### config.mk
export PLATFORM = ihp-sg13g2
export DESIGN_NAME = address_window_decoder
export DESIGN_NICKNAME = d
export VERILOG_FILES = /design/src/rtl/addr_decoder_pkg.sv /design/src/rtl/bus_timeout_counter.sv /design/src/rtl/address_window_decoder.sv
export SDC_FILE = /design/constraint.sdc
export NUM_CORES = 1
export LEC_CHECK = 0
export BUFFER_PORTS_ARGS = -buffer_cell sg13g2_buf_2
export CAP_MARGIN = 20
export CORE_UTILIZATION = 44
export DETAILED_ROUTE_END_ITERATION = 10
export PLACE_DENSITY = 0.63
export SLEW_MARGIN = 10
export SYNTH_ARGS = -nofsm -noshare
export SYNTH_HDL_FRONTEND = slang
export SYNTH_SLANG_ARGS = --single-unit
export TNS_END_PERCENT = 5
### constraint.sdc
create_clock -name Clk -period 12.7 [get_ports Clk]
set_input_delay 0 -clock Clk [delete_from_list [all_inputs] [get_ports Clk]]
set_output_delay 0 -clock Clk [all_outputs]
set_load 0.02 [all_outputs]
### src/rtl/addr_decoder_pkg.sv
// Shared types and constants for the address window decoder: bus FSM states,
// default parameter values and the boot-ROM window restored at reset.
package addr_decoder_pkg;

    typedef enum logic [1:0] {
        S_IDLE   = 2'd0,
        S_ACTIVE = 2'd1,
        S_BERR   = 2'd2
    } bus_state_e;

    localparam int DEF_NUM_REGIONS    = 8;
    localparam int DEF_TIMEOUT_CYCLES = 255;

    localparam logic [31:0] BOOT_ROM_BASE = 32'h0000_0000;
    localparam logic [31:0] BOOT_ROM_MASK = 32'hFFFF_8000;

    // A disabled watchdog (limit 0) still needs a 1-bit counter to stay legal.
    function automatic int wd_width(input int limit);
        return (limit > 0) ? $clog2(limit + 1) : 1;
    endfunction

endpackage

### src/rtl/bus_timeout_counter.sv
// Bus-cycle watchdog: counts enabled cycles up to a limit, never wraps, and
// flags the cycle whose increment would reach the limit.
module bus_timeout_counter #(
    parameter int W = 8
) (
    input  logic         clk_i,
    input  logic         rst_i,
    input  logic         clear_i,
    input  logic         enable_i,
    input  logic [W-1:0] limit_i,
    output logic         expired_o
);

    logic [W-1:0] count_q, count_d;

    always_comb begin
        count_d = count_q;
        if (clear_i)
            count_d = '0;
        else if (enable_i && (count_q != limit_i))
            count_d = count_q + W'(1);
    end

    always_ff @(posedge clk_i or posedge rst_i) begin
        if (rst_i)
            count_q <= '0;
        else
            count_q <= count_d;
    end

    // Flag on the increment that lands on the limit so the owner can leave
    // on that same edge; limit 0 never expires.
    assign expired_o = enable_i && !clear_i && (limit_i != '0) &&
                       (count_q == limit_i - W'(1));

endmodule

### src/rtl/address_window_decoder.sv
// Programmable address window decoder with one-hot region select, bus error
// generation on miss or watchdog timeout, and error logging.
module address_window_decoder
    import addr_decoder_pkg::*;
#(
    parameter int NUM_REGIONS    = DEF_NUM_REGIONS,
    parameter int TIMEOUT_CYCLES = DEF_TIMEOUT_CYCLES,
    localparam int IDX_W = (NUM_REGIONS > 1) ? $clog2(NUM_REGIONS) : 1
) (
    input  logic                   Clk,
    input  logic                   Reset_H,
    input  logic [31:0]            Address,
    input  logic                   AS_L,
    input  logic                   DTACK_L,
    input  logic                   CfgWrite_H,
    input  logic [IDX_W-1:0]       CfgIndex,
    input  logic [31:0]            CfgBase,
    input  logic [31:0]            CfgMask,
    input  logic                   CfgEnable_H,
    output logic [NUM_REGIONS-1:0] RegionSelect_H,
    output logic                   BusError_L,
    output logic [7:0]             ErrorCount,
    output logic [31:0]            LastErrorAddress
);

    localparam int             WD_W     = wd_width(TIMEOUT_CYCLES);
    localparam logic [WD_W-1:0] WD_LIMIT = WD_W'(TIMEOUT_CYCLES);

    logic [NUM_REGIONS-1:0][31:0] base_q, mask_q;
    logic [NUM_REGIONS-1:0]       en_q;

    bus_state_e             state_q, state_d;
    logic [NUM_REGIONS-1:0] sel_q, sel_d;
    logic                   acked_q, acked_d;
    logic [7:0]             ecnt_q, ecnt_d;
    logic [31:0]            laddr_q, laddr_d;

    logic [NUM_REGIONS-1:0] hit, hit_sel;
    logic                   cfg_ok;
    logic                   wd_clear, wd_enable, wd_expired;

    assign cfg_ok = CfgWrite_H && (32'(CfgIndex) < 32'(NUM_REGIONS));

    always_ff @(posedge Clk or posedge Reset_H) begin
        if (Reset_H) begin
            base_q    <= '0;
            mask_q    <= '0;
            en_q      <= '0;
            base_q[0] <= BOOT_ROM_BASE;
            mask_q[0] <= BOOT_ROM_MASK;
            en_q[0]   <= 1'b1;
        end else if (cfg_ok) begin
            base_q[CfgIndex] <= CfgBase;
            mask_q[CfgIndex] <= CfgMask;
            en_q[CfgIndex]   <= CfgEnable_H;
        end
    end

    for (genvar g = 0; g < NUM_REGIONS; g++) begin : g_win
        assign hit[g] = en_q[g] && ((Address & mask_q[g]) == (base_q[g] & mask_q[g]));
    end

    // Isolate the lowest set bit: lowest-index window wins, result is one-hot.
    assign hit_sel = hit & (~hit + NUM_REGIONS'(1));

    bus_timeout_counter #(.W(WD_W)) u_wd (
        .clk_i     (Clk),
        .rst_i     (Reset_H),
        .clear_i   (wd_clear),
        .enable_i  (wd_enable),
        .limit_i   (WD_LIMIT),
        .expired_o (wd_expired)
    );

    // Watchdog only runs while the access is waiting for its first DTACK.
    assign wd_enable = (state_q == S_ACTIVE) && DTACK_L && !acked_q;

    always_comb begin
        state_d  = state_q;
        sel_d    = sel_q;
        acked_d  = acked_q;
        ecnt_d   = ecnt_q;
        laddr_d  = laddr_q;
        wd_clear = 1'b0;
        unique case (state_q)
            S_IDLE: begin
                wd_clear = 1'b1;
                acked_d  = 1'b0;
                if (!AS_L) begin
                    if (|hit_sel) begin
                        sel_d   = hit_sel;
                        state_d = S_ACTIVE;
                    end else begin
                        state_d = S_BERR;
                    end
                end
            end
            S_ACTIVE: begin
                if (!DTACK_L)
                    acked_d = 1'b1;
                if (AS_L) begin
                    sel_d   = '0;
                    state_d = S_IDLE;
                end else if (wd_expired) begin
                    sel_d   = '0;
                    state_d = S_BERR;
                end
            end
            S_BERR: begin
                if (AS_L) begin
                    sel_d   = '0;
                    state_d = S_IDLE;
                end
            end
            default: begin
                sel_d   = '0;
                state_d = S_IDLE;
            end
        endcase
        if ((state_d == S_BERR) && (state_q != S_BERR)) begin
            if (ecnt_q != 8'hFF)
                ecnt_d = ecnt_q + 8'd1;
            laddr_d = Address;
        end
    end

    always_ff @(posedge Clk or posedge Reset_H) begin
        if (Reset_H) begin
            state_q <= S_IDLE;
            sel_q   <= '0;
            acked_q <= 1'b0;
            ecnt_q  <= '0;
            laddr_q <= '0;
        end else begin
            state_q <= state_d;
            sel_q   <= sel_d;
            acked_q <= acked_d;
            ecnt_q  <= ecnt_d;
            laddr_q <= laddr_d;
        end
    end

    assign RegionSelect_H   = sel_q;
    assign BusError_L       = (state_q != S_BERR);
    assign ErrorCount       = ecnt_q;
    assign LastErrorAddress = laddr_q;

endmodule

### ihp-sg13g2_excerpts/config.mk
# Some lines of ihp-sg13g2/config.mk
# A value set with ?= is a default, which the design's own settings replace.
export DONT_USE_CELLS += \
sg13g2_lgcp_1 \
sg13g2_sighold \
sg13g2_slgcp_1 \
sg13g2_dfrbp_2
export IO_PLACER_V ?= Metal2
export IO_PLACER_H ?= Metal3
export MIN_ROUTING_LAYER    ?= Metal2
export MAX_ROUTING_LAYER    ?= Metal5
### ihp-sg13g2_excerpts/tech.lef
# Some lines of ihp-sg13g2/lef/sg13g2_tech.lef
LAYER Metal2
  TYPE ROUTING ;
  DIRECTION VERTICAL ;
  PITCH 0.48 ;
  WIDTH 0.20 ;
END Metal2
LAYER Metal3
  TYPE ROUTING ;
  DIRECTION HORIZONTAL ;
  PITCH 0.42 ;
  WIDTH 0.20 ;
END Metal3
LAYER Metal4
  TYPE ROUTING ;
  DIRECTION VERTICAL ;
  PITCH 0.48 ;
  WIDTH 0.20 ;
END Metal4
LAYER Metal5
  TYPE ROUTING ;
  DIRECTION HORIZONTAL ;
  PITCH 0.42 ;
  WIDTH 0.20 ;
END Metal5
# Some lines of ihp-sg13g2/lef/sg13g2_stdcell.lef
SITE CoreSite
  CLASS CORE ;
  SIZE 0.48 BY 3.78 ;
END CoreSite
### ihp-sg13g2_excerpts/setRC.tcl
# Some lines of ihp-sg13g2/setRC.tcl
# kohm/um and pF/um, for estimates until the routed wires are extracted.
set_layer_rc -layer Metal2 -resistance 2.53519E-03 -capacitance 1.69121E-04
set_layer_rc -layer Metal3 -resistance 1.54329E-03 -capacitance 1.82832E-04
set_layer_rc -layer Metal4 -resistance 6.31424E-04 -capacitance 1.66454E-04
set_layer_rc -layer Metal5 -resistance 6.84051E-04 -capacitance 8.57431E-05
set_wire_rc -signal -resistance 2.07259E-03 -capacitance 1.73072E-04
set_wire_rc -clock -resistance 2.48603E-03 -capacitance 1.44812E-04
### ihp-sg13g2_excerpts/cells.lib
/* Parts of the Liberty data used for synthesis and timing (excerpt, values as in the source). It
   holds, for a selection of cell families, the type with the most total area after synthesis of run
   1. Some cells of the worst setup path after layout of run 1 are included. Delay tables are given
   for some arcs of that path, cut to the rows and columns near its slews and loads. Where several
   tables fit an arc's edges, the slowest sets its delay; tables that set no delay on this path are
   left out. Further tables are examples, with their first few index points only. Other cells,
   attributes and tables are omitted. */
/* ihp-sg13g2/lib/sg13g2_stdcell_typ_1p20V_25C.lib */
library (sg13g2_stdcell_typ_1p20V_25C) {
  delay_model : table_lookup;
  capacitive_load_unit (1,pf);
  leakage_power_unit : "1pW";
  time_unit : "1ns";
  voltage_unit : "1V";
  nom_temperature : 25;
  nom_voltage : 1.2;
  operating_conditions (sg13g2_stdcell_typ_1p20V_25C) {
    process : 1;
    temperature : 25;
    voltage : 1.2;
  }
  power_lut_template (POWER_7x7ds1) {
    variable_1 : input_transition_time;
    variable_2 : total_output_net_capacitance;
  }
  lu_table_template (TIMING_DELAY_7x7ds1) {
    variable_1 : input_net_transition;
    variable_2 : total_output_net_capacitance;
  }
  power_lut_template (passive_POWER_7x1ds1) {
    variable_1 : input_transition_time;
  }
  cell (sg13g2_a22oi_1) {
    area : 10.8486;
    cell_leakage_power : 138.865;
    pin (Y) {
      direction : "output";
      function : "!((A1*A2)+(B1*B2))";
      timing () {
        related_pin : "B1";
        timing_sense : negative_unate;
        timing_type : combinational;
        when : "(A1 * !A2)";
        cell_rise (TIMING_DELAY_7x7ds1) {
          index_1 ("0.0186, 0.0966, 0.174");
          index_2 ("0.001, 0.0234, 0.039, 0.0648");
          values ( \
            "0.0570122, 0.189285, 0.279486, 0.428416", \
            "0.0875936, 0.225227, 0.315707, 0.46484", \
            "0.108453, 0.259634, 0.350844, 0.499918" \
          );
        }
      }
    }
    pin (A1) {
      direction : "input";
      capacitance : 0.00310361;
    }
    pin (A2) {
      direction : "input";
      capacitance : 0.00309569;
    }
    pin (B1) {
      direction : "input";
      capacitance : 0.00303787;
    }
    pin (B2) {
      direction : "input";
      capacitance : 0.00301539;
    }
  }
  cell (sg13g2_buf_2) {
    area : 9.072;
    pin (X) {
      direction : "output";
      function : "A";
      timing () {
        related_pin : "A";
        timing_sense : positive_unate;
        timing_type : combinational;
        cell_rise (TIMING_DELAY_7x7ds1) {
          index_1 ("0.0186, 0.0966");
          index_2 ("0.001, 0.0468");
          values ( \
            "0.0560683, 0.126202", \
            "0.0935084, 0.164723" \
          );
        }
      }
    }
    pin (A) {
      direction : "input";
      capacitance : 0.00261926;
    }
  }
  cell (sg13g2_dfrbpq_1) {
    area : 48.9888;
    cell_leakage_power : 510.516;
    pin (Q) {
      direction : "output";
      function : "IQ";
    }
    pin (CLK) {
      direction : "input";
      capacitance : 0.00276968;
      internal_power () {
        rise_power (passive_POWER_7x1ds1) {
          index_1 ("0.0186, 0.0966");
          values ( \
            "0.0110468, 0.0106605" \
          );
        }
      }
    }
    pin (D) {
      direction : "input";
      capacitance : 0.00141962;
    }
    pin (RESET_B) {
      direction : "input";
      capacitance : 0.00508666;
    }
    ff (IQ,IQN) {
      clear : "RESET_B'";
      clocked_on : "CLK";
      next_state : "D";
    }
  }
  cell (sg13g2_mux2_1) {
    area : 18.144;
    cell_leakage_power : 246.339;
    pin (X) {
      direction : "output";
      function : "(!S*A0)+(S*A1)";
      timing () {
        related_pin : "S";
        timing_sense : negative_unate;
        timing_type : combinational;
        when : "(A0 * !A1)";
        cell_fall (TIMING_DELAY_7x7ds1) {
          index_1 ("0.3294, 0.6408");
          index_2 ("0.001, 0.0234");
          values ( \
            "0.223782, 0.289763", \
            "0.268417, 0.334422" \
          );
        }
      }
      internal_power () {
        related_pin : "S";
        rise_power (POWER_7x7ds1) {
          index_1 ("0.0186, 0.0966, 0.174");
          index_2 ("0.001, 0.0234, 0.039");
          values ( \
            "0.00907677, 0.00945737, 0.00948487", \
            "0.00898543, 0.00934673, 0.00940513", \
            "0.00895423, 0.00924473, 0.00930633" \
          );
        }
      }
    }
    pin (A0) {
      direction : "input";
      capacitance : 0.00278055;
    }
    pin (A1) {
      direction : "input";
      capacitance : 0.00288461;
    }
    pin (S) {
      direction : "input";
      capacitance : 0.00505031;
    }
  }
  cell (sg13g2_nand4_1) {
    area : 10.8864;
    pin (Y) {
      direction : "output";
      function : "!(A*B*C*D)";
      timing () {
        related_pin : "D";
        timing_sense : negative_unate;
        timing_type : combinational;
        cell_fall (TIMING_DELAY_7x7ds1) {
          index_1 ("0.174, 0.3294");
          index_2 ("0.001, 0.0234, 0.039");
          values ( \
            "0.1265, 0.313436, 0.436884", \
            "0.15249, 0.354015, 0.480567" \
          );
        }
      }
    }
    pin (A) {
      direction : "input";
      capacitance : 0.00287103;
    }
    pin (B) {
      direction : "input";
      capacitance : 0.00301034;
    }
    pin (C) {
      direction : "input";
      capacitance : 0.00302907;
    }
    pin (D) {
      direction : "input";
      capacitance : 0.00299934;
    }
  }
  cell (sg13g2_xor2_1) {
    area : 14.5152;
    cell_leakage_power : 184.817;
    pin (X) {
      direction : "output";
      function : "(A^B)";
    }
    pin (A) {
      direction : "input";
      capacitance : 0.00574527;
    }
    pin (B) {
      direction : "input";
      capacitance : 0.00513561;
    }
  }
}
; ---- Word level (Yosys, flattened, before mapping)
; Cells that the tools add are included.
[totals]
register_bits = 579
out_inout_bits = 49
word_cells = 114
[op_classes]
addsub = 3
magnitude_cmp = 2
n_eq_ne = 20
n_mux = 24
bitwise_logic = 18
reduce_logical = 24
[op_table]
columns = cell, count
row1 = $and A32 B32 Y32, 16
row2 = $bwmux W256, 2
row3 = $eq A32 B32 Y1, 8
row4 = $demux W32 S3, 1
row5 = $mux W8, 7
row6 = $mux W32, 1
row7 = $add A8 B1 Y8 const B, 3
row8 = $pmux W8 S3, 1
row9 = $ne A8 B8 Y1 const B, 2
row10 = $logic_and A1 B1 Y1, 15
row11 = $mux W2, 5
row12 = $ne A2 B2 Y1 const B, 5
row13 = $and A8 B8 Y8, 1
row14 = $bwmux W8, 1
row15 = $eq A8 B8 Y1 const B, 1
row16 = $not A8 Y8, 1
row17 = $reduce_or A8 Y1, 1
row18 = $pmux W2 S3, 1
row19 = $eq A2 B2 Y1 const B, 2
row20 = $lt A3 B4 Y1 const B, 1
row21 = $reduce_and A2 Y1, 2
row22 = $reduce_and A4 Y1, 1
row23 = $reduce_bool A2 Y1, 2
row24 = $demux W1 S3, 1
row25 = other kinds (7), 10

; ---- Longest topological paths before layout
; Gate-level depths: netlist of run 1.
[logic_depth]
ltp_word = 13
depth_mapped = 14
mapped_depth_nobuf = 9

; ---- By module
; A second synthesis of run 1 with hierarchy kept.
[hier_totals]
hier_cells = 2217
hier_area_um2 = 50459.4
[by_module_without_submodules]
columns = module, instances, cells_each, area_each_um2, seq_area_each_um2
row1 = address_window_decoder, 1, 2130, 49185.7, 27972.6
row2 = bus_timeout_counter, 1, 87, 1273.6, 391.9

; ---- Worst setup path after synthesis of run 1
; Ideal clock, no wire load.
[synth_timing]
kind = reg2reg
startpoint = reg base_q[31] in the netlist's numbering
endpoint = reg laddr_q[10] (netlist: LastErrorAddress[10])
t_arrival_ns = 1.472
required_time_ns = 12.578
setup_slack_ns = 11.106
stages_incl_launch_ff = 14
period_less_slack_ns = 1.594
cell_sequence = dfrbpq_1 -> xor2_1 -> a22oi_1 -> nand3_1 -> nor4_2 -> nand4_1 -> buf_4 -> and4_1 -> buf_4 -> a22oi_1 -> buf_8 -> buf_16 -> buf_16 -> mux2_1
[synth_between]
elab_chain_len = 12
[synth_rtl]
columns = element, line_no
row1 = from (decl), address_window_decoder.sv:29  ; logic [NUM_REGIONS-1:0][31:0] base_q, mask_q;
row2 = "from (signal, indexed assignment)", address_window_decoder.sv:53  ; base_q[CfgIndex] <= CfgBase;
row3 = $and A32 B32 Y32 *, address_window_decoder.sv:60  ; assign hit[g] = en_q[g] && ((Address & mask_q[g]) == (base_q[g] & mask_q[g]));
row4 = $eq A32 B32 Y1 *, address_window_decoder.sv:60
row5 = $logic_and A1 B1 Y1 *, address_window_decoder.sv:60
row6 = $not A8 Y8, address_window_decoder.sv:64  ; assign hit_sel = hit & (~hit + NUM_REGIONS'(1));
row7 = $add A8 B1 Y8, address_window_decoder.sv:64
row8 = $and A8 B8 Y8 *, address_window_decoder.sv:64
row9 = $reduce_or A8 Y1 *, address_window_decoder.sv:90  ; if (|hit_sel) begin
row10 = $mux W2 *, address_window_decoder.sv:90
row11 = $mux W2 *, address_window_decoder.sv:89  ; if (!AS_L) begin
row12 = $pmux W2 S3 *, address_window_decoder.sv:85  ; unique case (state_q)
row13 = $eq A2 B2 Y1 *, address_window_decoder.sv:120  ; if ((state_d == S_BERR) && (state_q != S_BERR)) begin
row14 = $logic_and A1 B1 Y1 *, address_window_decoder.sv:120
row15 = to (signal assigned), address_window_decoder.sv:139  ; laddr_q <= laddr_d;
row16 = to (decl), address_window_decoder.sv:36  ; logic [31:0] laddr_q, laddr_d;
; Every way passes the cells marked *; elsewhere a longest branch is shown, timed or not.
; A chain may end at the register's enable or synchronous reset.

; ---- Final worst setup path of run 1
[layout_timing]
startpoint = in Address[1]
endpoint = reg laddr_q[21] (netlist: LastErrorAddress[21])
[layout_between]
elab_chain_len = 12
word_cells_on_any_way = 33
cone_classes = 1 x add/sub / 9 x eq/ne / 3 x mux / 10 x bitwise / 10 x reduce/logical
[layout_rtl]
columns = element, line_no
row1 = from (decl), address_window_decoder.sv:12  ; input logic [31:0] Address,
row2 = $and A32 B32 Y32, address_window_decoder.sv:60
row3 = $eq A32 B32 Y1, address_window_decoder.sv:60
row4 = $logic_and A1 B1 Y1, address_window_decoder.sv:60
row5 = $not A8 Y8, address_window_decoder.sv:64
row6 = $add A8 B1 Y8, address_window_decoder.sv:64
row7 = $and A8 B8 Y8 *, address_window_decoder.sv:64
row8 = $reduce_or A8 Y1 *, address_window_decoder.sv:90
row9 = $mux W2 *, address_window_decoder.sv:90
row10 = $mux W2 *, address_window_decoder.sv:89
row11 = $pmux W2 S3 *, address_window_decoder.sv:85
row12 = $eq A2 B2 Y1 *, address_window_decoder.sv:120
row13 = $logic_and A1 B1 Y1 *, address_window_decoder.sv:120
; Marks and branches as above.

; ---- Cells and area after synthesis of run 1, for the excerpt's cell types
[synth_cells_by_type]
columns = cell_type, count, total_area_um2
row1 = dfrbpq_1, 579, 28364.5
row2 = mux2_1, 536, 9725.2
row3 = xor2_1, 252, 3657.8
row4 = a22oi_1, 117, 1269.3
row5 = nand4_1, 35, 381.0
row6 = buf_2, 2, 18.1
row7 = other types (24), 389, 4069.7
row8 = total, 1910, 47485.7

; ---- Cell delays on the worst setup path of the routed design of run 1
; Loads are pin plus wire capacitance. Wire resistance can move a delay away from a plain table lookup.
[layout_path_start]
kind = in2reg
input_arrival_ns = 0.0000
[layout_arcs]
columns = cell_type, arc, edge_in_out, wire_delay_in_ns, input_transition_ns, fanout, load_pF, arc_delay_ns, t_out_ns
row1 = dlygate4sd3_1, A to X, rise to rise, 0.0000, 0.0000, 1, 0.0034, 0.3438, 0.3439
row2 = buf_2, A to X, rise to rise, 0.0000, 0.0361, 2, 0.0085, 0.0760, 0.4199
row3 = buf_1, A to X, rise to rise, 0.0001, 0.0293, 8, 0.0649, 0.2341, 0.6540
row4 = xor2_1, A to X, rise to fall, 0.0030, 0.2683, 1, 0.0218, 0.2314, 0.8884
row5 = a22oi_1, B1 to Y, fall to rise, 0.0007, 0.1733, 1, 0.0236, 0.2604, 1.1495
row6 = nand4_1, D to Y, rise to fall, 0.0006, 0.2356, 1, 0.0185, 0.2869, 1.4370
row7 = nor3_2, C to Y, fall to rise, 0.0004, 0.2381, 2, 0.0380, 0.2896, 1.7270
row8 = a22oi_1, A2 to Y, rise to fall, 0.0021, 0.2887, 4, 0.0155, 0.2062, 1.9353
row9 = and4_1, C to X, fall to fall, 0.0001, 0.1416, 3, 0.0126, 0.1584, 2.0938
row10 = a22oi_1, B1 to Y, fall to rise, 0.0001, 0.0602, 8, 0.0370, 0.2867, 2.3806
row11 = buf_1, A to X, rise to rise, 0.0013, 0.3347, 7, 0.0484, 0.2725, 2.6543
row12 = buf_1, A to X, rise to rise, 0.0013, 0.2028, 6, 0.0460, 0.2387, 2.8943
row13 = buf_1, A to X, rise to rise, 0.0016, 0.1926, 8, 0.0932, 0.3641, 3.2600
row14 = mux2_1, S to X, rise to fall, 0.0066, 0.3807, 1, 0.0032, 0.2377, 3.5043
[layout_path_end]
t_arrival_ns = 3.5044
required_time_ns = 12.9113
setup_slack_ns = 9.4070

==> impl_metrics.env, run 1 <==
export IMPL_clock_sinks=579
export IMPL_r2r_end="LastErrorAddress[21]$_DFFE_PP0P_"
export IMPL_rr_startpoint="base_q[33]$_DFFE_PP0P_"
export IMPL_rows=86
export IMPL_worst_ep_required_time_ns=12.91
export IMPL_arrival_ns=3.50
export IMPL_path_class="input port to flop"
export IMPL_clock_skew_ns=0.01272
export IMPL_p_leak_nw=3722
export IMPL_grt_pass1_vias=17777
export IMPL_grt_ovfl_total=0
export IMPL_antenna_found_initial=0
export IMPL_drive_gt1_share_pct=11.17
export IMPL_initial_core_util_pct=44.56
export IMPL_syn_num_nets=2015
export IMPL_start_kind="input port"
export IMPL_p_switching_mw=1.075
export IMPL_reg2reg_slack_ns=9.63
export IMPL_pwr_share_seq_pct=56.6
export IMPL_routed_wl_um=110400
export IMPL_drv_fanout=1
export IMPL_postCtsSetupBuffers=0
export IMPL_dr_pass1_iters=5
export IMPL_place_port_buffers=153
export IMPL_postSynthAreaPerCell_sq_um=24.86
export IMPL_syn_to_final_growth_pct=14.24
export IMPL_wl_metal3_um=53270
export IMPL_yosysSeqAreaShare_pct=59.73
export IMPL_status="finished with violations"
export IMPL_io_pins=154
export IMPL_reg2regPathDepth=11
export IMPL_antenna_cells=0
export IMPL_fin_setup_tns_ns=0
export IMPL_die_y_um=363.5
export IMPL_postCtsHoldBufs=96
export IMPL_rsz0062_at_grt="no"
export IMPL_p_clk_share_pct=30.8
export IMPL_clkTransAtPathRegs_ns=0.02
export IMPL_worst_path_largest_cell_delay_ns=0.36
export IMPL_ys_seq_elements=579
export IMPL_endpoint_kind="flop"
export IMPL_dpl_hpwl_um=83670
export IMPL_wl_metal4_um=2087
export IMPL_crit_top_cell="buf_1"
export IMPL_setup_violations=0
export IMPL_grt_pass1_wl_um=155800
export IMPL_final_nets=2390
export IMPL_vias=16164
export IMPL_core_sq_um=106600
export IMPL_max_cap_violations=0
export IMPL_post_cts_resize_count=0
export IMPL_clockBufferDepth=3
export IMPL_fin_crit_sh_pct=25.93
export IMPL_cts_buffers=90
export IMPL_internal_power_mw=4.407
export IMPL_worst_ir_drop_vdd_mv=0.9324
export IMPL_violations="fanout limit"
export IMPL_routedWlPerCell_um=48.20
export IMPL_synth_warnings=1
export IMPL_slew_viol_final=0
export IMPL_drc=0
export IMPL_tightest_slew_ns=0.7718
export IMPL_finalHoldViolCount=0
export IMPL_tap_cells=0
export IMPL_p_comb_share_pct=12.6
export IMPL_cts_root_buffer="buf_16"
export IMPL_via_per_inst=7.055
export IMPL_powerDensity_nw_per_um2=101.1
export IMPL_htreeDepth=4
export IMPL_path_max_fanout=8
export IMPL_gp_congestion=0.5076
export IMPL_period_minus_slack_ns=3.293
export IMPL_hp_class="input port to asynchronous set/reset pin"
export IMPL_synth_cell_types=30
export IMPL_synth_main_ff_cell="dfrbpq_1"
export IMPL_timing_fmax_mhz=303.7
export IMPL_metal2Wirelength_um=54970
export IMPL_drtAntennaViolNets=0
export IMPL_cp_slowest_cell="buf_1"
export IMPL_design_area_sq_um=54250
export IMPL_insertion_delay_ns=0.34
export IMPL_die_area_sq_um=132200
export IMPL_grt_use_total_pct=10.81
export IMPL_die_w_um=363.5
export IMPL_cts_tree="done"
export IMPL_p_sw_share_pct=19.60
export IMPL_crit_chain="dlygate4sd3_1, buf_2, buf_1, xor2_1, a22oi_1, nand4_1, nor3_2, a22oi_1, and4_1, a22oi_1, buf_1, buf_1, buf_1, mux2_1"
export IMPL_drtIter0Drc=872
export IMPL_slew_headroom_pct=69.22
export IMPL_synthCells=1910
export IMPL_dpl_instance_area_sq_um=48240
export IMPL_syn_area_sq_um=47490
export IMPL_grt_max_degree=17
## synth_stat cells (12+ instances only)
cell type | count | area share, %
a22oi_1 | 117 | 2.7
buf_1 | 137 | 2.1
mux2_1 | 536 | 20
nor3_1 | 15 | 0.29
xnor2_1 | 12 | 0.37
xor2_1 | 252 | 7.7
nand4_1 | 35 | 0.80
nand2_1 | 48 | 0.73
o21ai_1 | 33 | 0.63
nor2_1 | 20 | 0.31
buf_8 | 26 | 1.3
inv_1 | 23 | 0.26
dfrbpq_1 | 579 | 60
## per-stage QoR
| stage | setup slack (ns) | hold slack, ns | std cells | utilization [%] | power (mW) |
|---|---|---|---|---|---|
| floorplan | 2.777 | 0.1389 | 1910 | - | 3.618 |
| global placement | 9.440 | 0.1604 | 2097 | 45.27 | 3.771 |
| detailed placement | 9.402 | 0.1661 | 2097 | 45.27 | 3.784 |
| CTS | 9.411 | 0.01854 | 2291 | 50.91 | 5.481 |
| global route | 9.144 | 0.05424 | 2291 | 50.91 | 5.624 |
| finish | 9.407 | 0.06859 | 2291 | 50.91 | 5.486 |
## metal layers
layer   track usage [%]  vias up  share of wire [%]
Metal5                0        -              0.082
Metal4          0.09562       10                1.9
Metal3            18.75      260                 48
Metal2            24.87     8011                 50
Metal1                -     7883                  -
## registers in the layout, indices dropped and copies added, names as in the netlist
name	cells
en_q	8
acked_q	1
state_q	2
ErrorCount	8
mask_q	256
u_wd.count_q	8
LastErrorAddress	32
RegionSelect_H	8
base_q	256
## critical path, delay by kind of cell
family	cells	cell delay (ns)
and+or+nand+nor	3	0.74
AOI/OAI and AO/OA	3	0.76
xor gates and xnor gates	1	0.23
buffers and inverters	6	1.52
muxes	1	0.24
## final cells by class
cell class                 count  area (sq um)
timing repair buffer         464          4516
fill                        5498         52320
sequential                   579         28360
inverter                      23         125.2
clock buffer                  98          4445
multi-input combinational   1127         16800
## logic make-up (layout without fill, tap and decap cells)
family	after synthesis	after routing	synth area share [%]
buffers and inverters	204	585	4.891
and+or+nand+nor	160	160	3.118
muxes	536	536	20.48
AOI/OAI and AO/OA	167	167	3.708
DFF	579	579	59.73
xor gates and xnor gates	264	264	8.070
## worst max-delay path by stage
stage,startpoint,to,slack [ns],depth (start not counted)
2_1_floorplan,Reset_H,ErrorCount[0]$_DFFE_PP0P_,2.78,1
3_3_place_gp,Address[18],LastErrorAddress[16]$_DFFE_PP0P_,9.44,13
3_5_place_dp,Address[18],LastErrorAddress[17]$_DFFE_PP0P_,9.40,13
4_1_cts,Address[18],LastErrorAddress[16]$_DFFE_PP0P_,9.41,14
5_1_grt,Address[18],LastErrorAddress[16]$_DFFE_PP0P_,9.14,13
6_report,Address[1],LastErrorAddress[21]$_DFFE_PP0P_,9.41,14
## placed cells by master, fill, tap and decap left out
cell type / instances
and2_1: 3
nor3_1: 15
dlygate4sd3_1: 96
nor2_1: 20
mux2_1: 536
nand3_1: 9
nor4_1: 5
nand4_1: 35
nand2_1: 48
dfrbpq_1: 579
a21oi_1: 7
or2_1: 3
and4_1: 5
a21o_1: 9
buf_1: 215
xor2_1: 252
and3_1: 3
a22oi_1: 117
nor2b_1: 2
nor4_2: 2
inv_1: 23
xnor2_1: 12
nor3_2: 2
o21ai_1: 33
buf_16: 98
buf_2: 153
nand2b_1: 7
nor2_2: 1
a221oi_1: 1
## power by group through the flow
| stage | registers, mW | clock network (mW) | logic (mW) |
|---|---|---|---|
| 2_1_floorplan | 3.18 | 0 | 0.434 |
| 3_3_place_gp | 3.11 | 0 | 0.665 |
| 3_5_place_dp | 3.11 | 0 | 0.670 |
| 4_1_cts | 3.10 | 1.69 | 0.691 |
| 5_1_grt | 3.13 | 1.75 | 0.744 |
| 6_report | 3.10 | 1.69 | 0.692 |
Power figures use the tool's default switching activity.
==> run 2: changes to the inputs <==
- clock period: 12.7 -> 3.2 ns (I/O delays scaled with it)
==> run 2 against run 1 <==
The flow still finishes with violations (fanout limit); register-to-register slack worse by 8.9 ns; die area stayed put; cell count is 0.35% higher; sequential cell count stayed put; non-clock buffer count is 8 higher; clock-buffer cell count stayed put; global-route usage hardly changed; combinational power grew to 4.0 times the previous value; critical path type unchanged; critical endpoint is now LastErrorAddress[14]$_DFFE_PP0P_; highest routed layer unchanged.
==> impl_metrics.env, run 2 (same netlist as run 1, synthesis figures left out) <==
export IMPL_grt_pass1_wl_um=156500
export IMPL_drive_gt1_share_pct=11.92
export IMPL_cp_slowest_cell="dlygate4sd3_1"
export IMPL_register_area_sq_um=28360
export IMPL_fin_setup_tns_ns=0
export IMPL_initial_core_util_pct=44.56
export IMPL_endpoint_kind="flop"
export IMPL_dr_pass1_iters=5
export IMPL_tap_cells=0
export IMPL_slew_viol_final=0
export IMPL_cts_buffers=90
export IMPL_clockBufferDepth=3
export IMPL_finalHoldViolCount=0
export IMPL_drc=0
export IMPL_hold_depth=3
export IMPL_period_minus_slack_ns=2.627
export IMPL_cts_root_buffer="buf_16"
export IMPL_dpl_instance_area_sq_um=48410
export IMPL_path_class="input port to flop"
export IMPL_grt_ovfl_total=0
export IMPL_drv_fanout=1
export IMPL_place_port_buffers=153
export IMPL_tightest_slew_ns=1.384
export IMPL_layout_common_cells="dfrbpq_1 (579), mux2_1 (536), xor2_1 (252), buf_1 (210), buf_2 (167)"
export IMPL_arrival_ns=2.84
export IMPL_violations="fanout limit"
export IMPL_timing_fmax_mhz=380.6
export IMPL_slew_headroom_pct=44.82
export IMPL_max_cap_violations=0
export IMPL_clkTransAtPathRegs_ns=0.02
export IMPL_routedWlPerCell_um=48.40
export IMPL_io_pins=154
export IMPL_antenna_found_initial=0
export IMPL_drtIter0Drc=797
export IMPL_whs_ns=0.09267
export IMPL_drtAntennaViolNets=0
export IMPL_worst_ep_required_time_ns=3.42
export IMPL_p_leak_nw=3731
export IMPL_die_area_sq_um=132200
export IMPL_setup_violations=0
export IMPL_core_sq_um=106600
export IMPL_wl_metal4_um=3061
export IMPL_clock_skew_ns=0.01006
export IMPL_rsz0062_at_grt="no"
export IMPL_routed_top_layer="Metal5"
export IMPL_final_common_cell="dfrbpq_1"
export IMPL_insertion_delay_ns=0.34
export IMPL_die_y_um=363.5
export IMPL_crit_chain="dlygate4sd3_1, buf_2, buf_1, xor2_1, a22oi_1, nand4_1, nor3_1, nand4_1, and4_1, a22oi_1, buf_1, buf_2, mux2_1"
export IMPL_via_per_inst=7.043
export IMPL_worst_path_largest_cell_delay_ns=0.35
export IMPL_syn_to_final_growth_pct=14.46
export IMPL_hp_class="input port to flop"
export IMPL_grt_pass1_vias=17744
export IMPL_clock_sinks=579
export IMPL_metal2Wirelength_um=54300
export IMPL_worst_ir_drop_vdd_mv=4.713
export IMPL_gp_congestion=0.5272
export IMPL_rows=86
export IMPL_cts_tree="done"
export IMPL_dpl_hpwl_um=84950
export IMPL_grt_max_degree=17
export IMPL_routed_wl_um=111300
export IMPL_reg2reg_slack_ns=0.73
export IMPL_reg2regPathDepth=10
export IMPL_final_nets=2398
export IMPL_multi_input_area_sq_um=16800
export IMPL_fin_crit_sh_pct=82.11
export IMPL_grt_use_total_pct=10.85
export IMPL_fill_cells=5437
export IMPL_powerDensity_nw_per_um2=399.9
export IMPL_antenna_cells=0
export IMPL_design_area_sq_um=54360
export IMPL_wl_metal3_um=53890
export IMPL_path_max_fanout=8
export IMPL_status="finished with violations"
export IMPL_htreeDepth=4
export IMPL_die_w_um=363.5
export IMPL_start_kind="input port"
export IMPL_vias=16192
run 2: cell count changes in the layout (fill, tap and decap cells not counted):
| cell | previous run | this run |
|---|---|---|
| buf_2 | 153 | 167 |
| buf_1 | 215 | 210 |
| dlygate4sd3_1 | 96 | 92 |
| buf_8 | 0 | 3 |
| inv_1 | 23 | 22 |
| inv_4 | 0 | 1 |
run 2: layer usage:
layer / vias up / GRT usage (%)
Metal5: - / 0
Metal4: 2 / 0.2263
Metal3: 285 / 18.89
Metal2: 7993 / 24.75
Metal1: 7912 / -
run 2: final timing paths:
check | startpoint | end
worst min register to register | mask_q[28]$_DFFE_PP1P_ | mask_q[28]$_DFFE_PP1P_
worst max-delay path | Address[11] | LastErrorAddress[14]$_DFFE_PP0P_
min in group asynchronous | Reset_H | LastErrorAddress[10]$_DFFE_PP0P_
worst max register to register | base_q[31]$_DFFE_PP0P_ | LastErrorAddress[14]$_DFFE_PP0P_
worst min-delay path | Address[20] | LastErrorAddress[20]$_DFFE_PP0P_
max in group asynchronous | Reset_H | base_q[216]$_DFFE_PP0P_
run 2: final cells by class:
type / instances / area share (%)
Sequential cell: 579 / 52.18
Multi-Input combinational cell: 1127 / 30.91
Timing Repair Buffer: 472 / 8.485
Inverter: 23 / 0.2403
Clock buffer: 98 / 8.178
run 2: repair_timing:
| action | CTS | global route |
|---|---|---|
| hold buffers | 92 | 0 |
| setup buffers | 0 | 0 |
| gates resized for setup | 0 | 0 |
| endpoints found under the hold margin | 550 | 0 |
run 2: worst max-delay path: cells and delay by family:
kind	cells	cell delay [ns]
buffers and inverters	5	1.22
xor gates and xnor gates	1	0.26
muxes	1	0.20
AOI/OAI and AO/OA	2	0.27
and+or+nand+nor	4	0.87
run 2: report_power, final:
part	switching [mW]	internal (mW)
Sequential	0.630	11.7
Combinational	1.39	1.35
Clock	2.22	4.44
Total	4.24	17.5
run 2: through the flow:
step	worst slack (ns)	std cells	utilization, %	total power [mW]
floorplan	0.5155	1910	-	14.03
global placement	0.6258	2109	45.42	14.99
detailed placement	0.6017	2109	45.42	15.04
CTS	0.6437	2299	51.00	21.74
global route	0.4158	2299	51.00	22.30
finish	0.5726	2299	51.00	21.74
==> run 3: changes to the inputs <==
- ABC_AREA: not set -> 1
- clock period: 3.2 -> 2.5 ns (I/O delays scaled with it)
==> run 3 against run 2 <==
The flow still finishes with violations (fanout limit); worst setup slack got worse by 0.44 ns; via count increased by 44%; clock power rose by 28%; register-to-register slack got worse by 0.46 ns; non-clock buffer count increased by 105; synthesized area increased by 7.0%; synthesized cell count increased by 62%; global-route usage is 0.16 points higher; design area grew 6.6%; cell count grew 56%; die area up 6.3%; critical path type unchanged; largest cell class unchanged; highest routed layer unchanged.
==> impl_metrics.env, run 3 <==
export IMPL_grt_pass1_vias=23007
export IMPL_path_max_fanout=8
export IMPL_drtAntennaViolNets=0
export IMPL_fill_cells=6400
export IMPL_postCtsHoldBufs=96
export IMPL_slew_viol_final=0
export IMPL_syn_area_sq_um=50810
export IMPL_clockBufferDepth=3
export IMPL_yosysSeqAreaShare_pct=55.83
export IMPL_clock_sinks=579
export IMPL_grt_pass1_wl_um=176900
export IMPL_grt_ovfl_total=0
export IMPL_final_nets=3689
export IMPL_arrival_ns=2.58
export IMPL_via_per_inst=6.476
export IMPL_violations="fanout limit"
export IMPL_drive_gt1_share_pct=11.36
export IMPL_power_total_mw=27.68
export IMPL_worst_path_largest_cell_delay_ns=0.50
export IMPL_tightest_slew_ns=0.6893
export IMPL_initial_core_util_pct=44.50
export IMPL_worst_ir_drop_vdd_mv=23.17
export IMPL_insertion_delay_ns=0.34
export IMPL_cp_num_buf_inv=5
export IMPL_dpl_hpwl_um=95960
export IMPL_drtIter0Drc=1418
export IMPL_die_y_um=374.8
export IMPL_synth_main_ff_cell="dfrbpq_1"
export IMPL_instances_no_fill=3590
export IMPL_cts_buffers=90
export IMPL_core_sq_um=114200
export IMPL_path_class="input port to flop"
export IMPL_cp_slowest_cell="nor3_1"
export IMPL_cts_root_buffer="buf_16"
export IMPL_finalHoldViolCount=0
export IMPL_gp_congestion=0.5054
export IMPL_grt_use_total_pct=11.01
export IMPL_max_cap_violations=0
export IMPL_timing_fmax_mhz=422.8
export IMPL_die_area_sq_um=140500
export IMPL_fin_util_pct=50.77
export IMPL_rsz0062_at_grt="no"
export IMPL_endpoint_kind="flop"
export IMPL_cts_tree="done"
export IMPL_synthTopCellsByCount="nand2_1 (815), dfrbpq_1 (579), o21ai_1 (559)"
export IMPL_hp_class="input port to flop"
export IMPL_syn_num_nets=3203
export IMPL_synth_area_leaders="dfrbpq_1 (56%), nand2_1 (12%), o21ai_1 (10%)"
export IMPL_vias=23249
export IMPL_yosys_area_top_type="dfrbpq_1"
export IMPL_setup_violations=0
export IMPL_synthCells=3098
export IMPL_antenna_cells=0
export IMPL_powerDensity_nw_per_um2=477.5
export IMPL_io_pins=154
export IMPL_period_minus_slack_ns=2.365
export IMPL_drv_fanout=1
export IMPL_crit_chain="dlygate4sd3_1, buf_2, buf_1, o21ai_1, a21oi_1, nor3_1, nor2b_1, nand3_1, nand2_2, nor2_2, nand3_1, nand2_2, buf_4, buf_1, nor2_2, a21oi_2"
export IMPL_antenna_found_initial=0
export IMPL_layout_common_cells="nand2_1 (815), dfrbpq_1 (579), o21ai_1 (559), buf_1 (312), buf_2 (166)"
export IMPL_dr_pass1_iters=5
export IMPL_syn_to_final_growth_pct=14.07
export IMPL_synth_cell_types=35
export IMPL_clock_skew_ns=0.008442
export IMPL_routedWlPerCell_um=33.72
export IMPL_post_cts_resize_count=0
export IMPL_clkTransAtPathRegs_ns=0.03
export IMPL_htreeDepth=4
export IMPL_die_w_um=374.8
export IMPL_synth_most_common_cell="nand2_1"
export IMPL_status="finished with violations"
export IMPL_path_delay_family="simple AND/OR/NAND/NOR gates"
export IMPL_postCtsSetupBuffers=0
export IMPL_start_kind="input port"
export IMPL_slew_headroom_pct=72.51
export IMPL_postSynthAreaPerCell_sq_um=16.40
export IMPL_placed_cells=3396
export IMPL_fin_setup_tns_ns=0
export IMPL_worst_ep_required_time_ns=2.71
export IMPL_grt_max_degree=17
export IMPL_tap_cells=0
export IMPL_ys_seq_elements=579
export IMPL_rows=89
export IMPL_place_port_buffers=153
export IMPL_final_common_cell="nand2_1"
export IMPL_synth_warnings=1
export IMPL_drc=0
export IMPL_routed_wl_um=121000
export IMPL_synth_top_cell_area_share_pct=55.83
export IMPL_fin_crit_sh_pct=94.61
export IMPL_p_leak_nw=3896
run 3: cell count changes in the layout (fill, tap and decap cells not counted), moves of 113 or more:
| cell | delta |
|---|---|
| nand2_1 | +767 |
| mux2_1 | -536 |
| o21ai_1 | +526 |
| xor2_1 | -193 |
| nor2_1 | +143 |
| inv_1 | +127 |
| a22oi_1 | -113 |
run 3: power by group:
group	switching, mW	internal (mW)	total [mW]
Clock	2.87	5.69	8.56
Combinational	2.24	1.39	3.63
Sequential	0.728	14.8	15.5
run 3: worst register-to-register path: cells and delay by family, from the launching register on:
family / cells / stage delay, ns
and+or+nand+nor: 8 / 1.25
buffers and inverters: 2 / 0.39
DFF: 1 / 0.19
AOI/OAI and AO/OA: 3 / 0.29
run 3: metrics by stage:
stage	hold WS, ns	cell area [sq um]	worst slack, ns
6_report	0.07426	57960	0.1348
3_5_place_dp	0.1556	51940	0.2094
3_3_place_gp	0.1515	51940	0.2080
5_1_grt	0.03116	57960	0.03298
4_1_cts	0.004600	57960	0.2235
2_1_floorplan	0.08144	50820	1.026
run 3: cell families (layout without fill, tap and decap cells):
kind of cell	count (synthesis)	count (layout)	share of synthesized area (%)
AO/OA/AOI/OAI	697	697	12.68
XOR/XNOR	79	79	2.257
AND/OR/NAND/NOR	1384	1384	21.84
flip-flops	579	579	55.83
buffers and inverters	359	851	7.392
run 3: area by class of cell:
type,count,area [sq um],area share (%)
Clock buffer,98,4445,7.670
Inverter,176,1080,1.863
Multi-Input combinational cell,2160,18690,32.24
Sequential cell,579,28360,48.94
Timing Repair Buffer,577,5382,9.285
run 3: routing by layer:
metal,vias up,GRT usage [%],wire [um]
Metal5,-,0.03609,205
Metal1,11514,-,-
Metal2,11118,26.11,59890
Metal3,599,18.37,55870
Metal4,18,0.2231,5069
run 3: final timing paths:
| path | startpoint | endpoint | slack [ns] | depth (start not counted) |
|---|---|---|---|---|
| max | Address[16] | LastErrorAddress[15]$_DFFE_PP0P_ | 0.13 | 16 |
| min | Address[20] | LastErrorAddress[20]$_DFFE_PP0P_ | 0.07 | 4 |
| min reg2reg | mask_q[30]$_DFFE_PP1P_ | mask_q[30]$_DFFE_PP1P_ | 0.28 | 2 |
| max in group asynchronous | Reset_H | base_q[194]$_DFFE_PP0P_ | 1.29 | 7 |
| min in group asynchronous | Reset_H | mask_q[193]$_DFFE_PP0P_ | 0.43 | 4 |
| max reg2reg | base_q[112]$_DFFE_PP0P_ | LastErrorAddress[15]$_DFFE_PP0P_ | 0.27 | 13 |
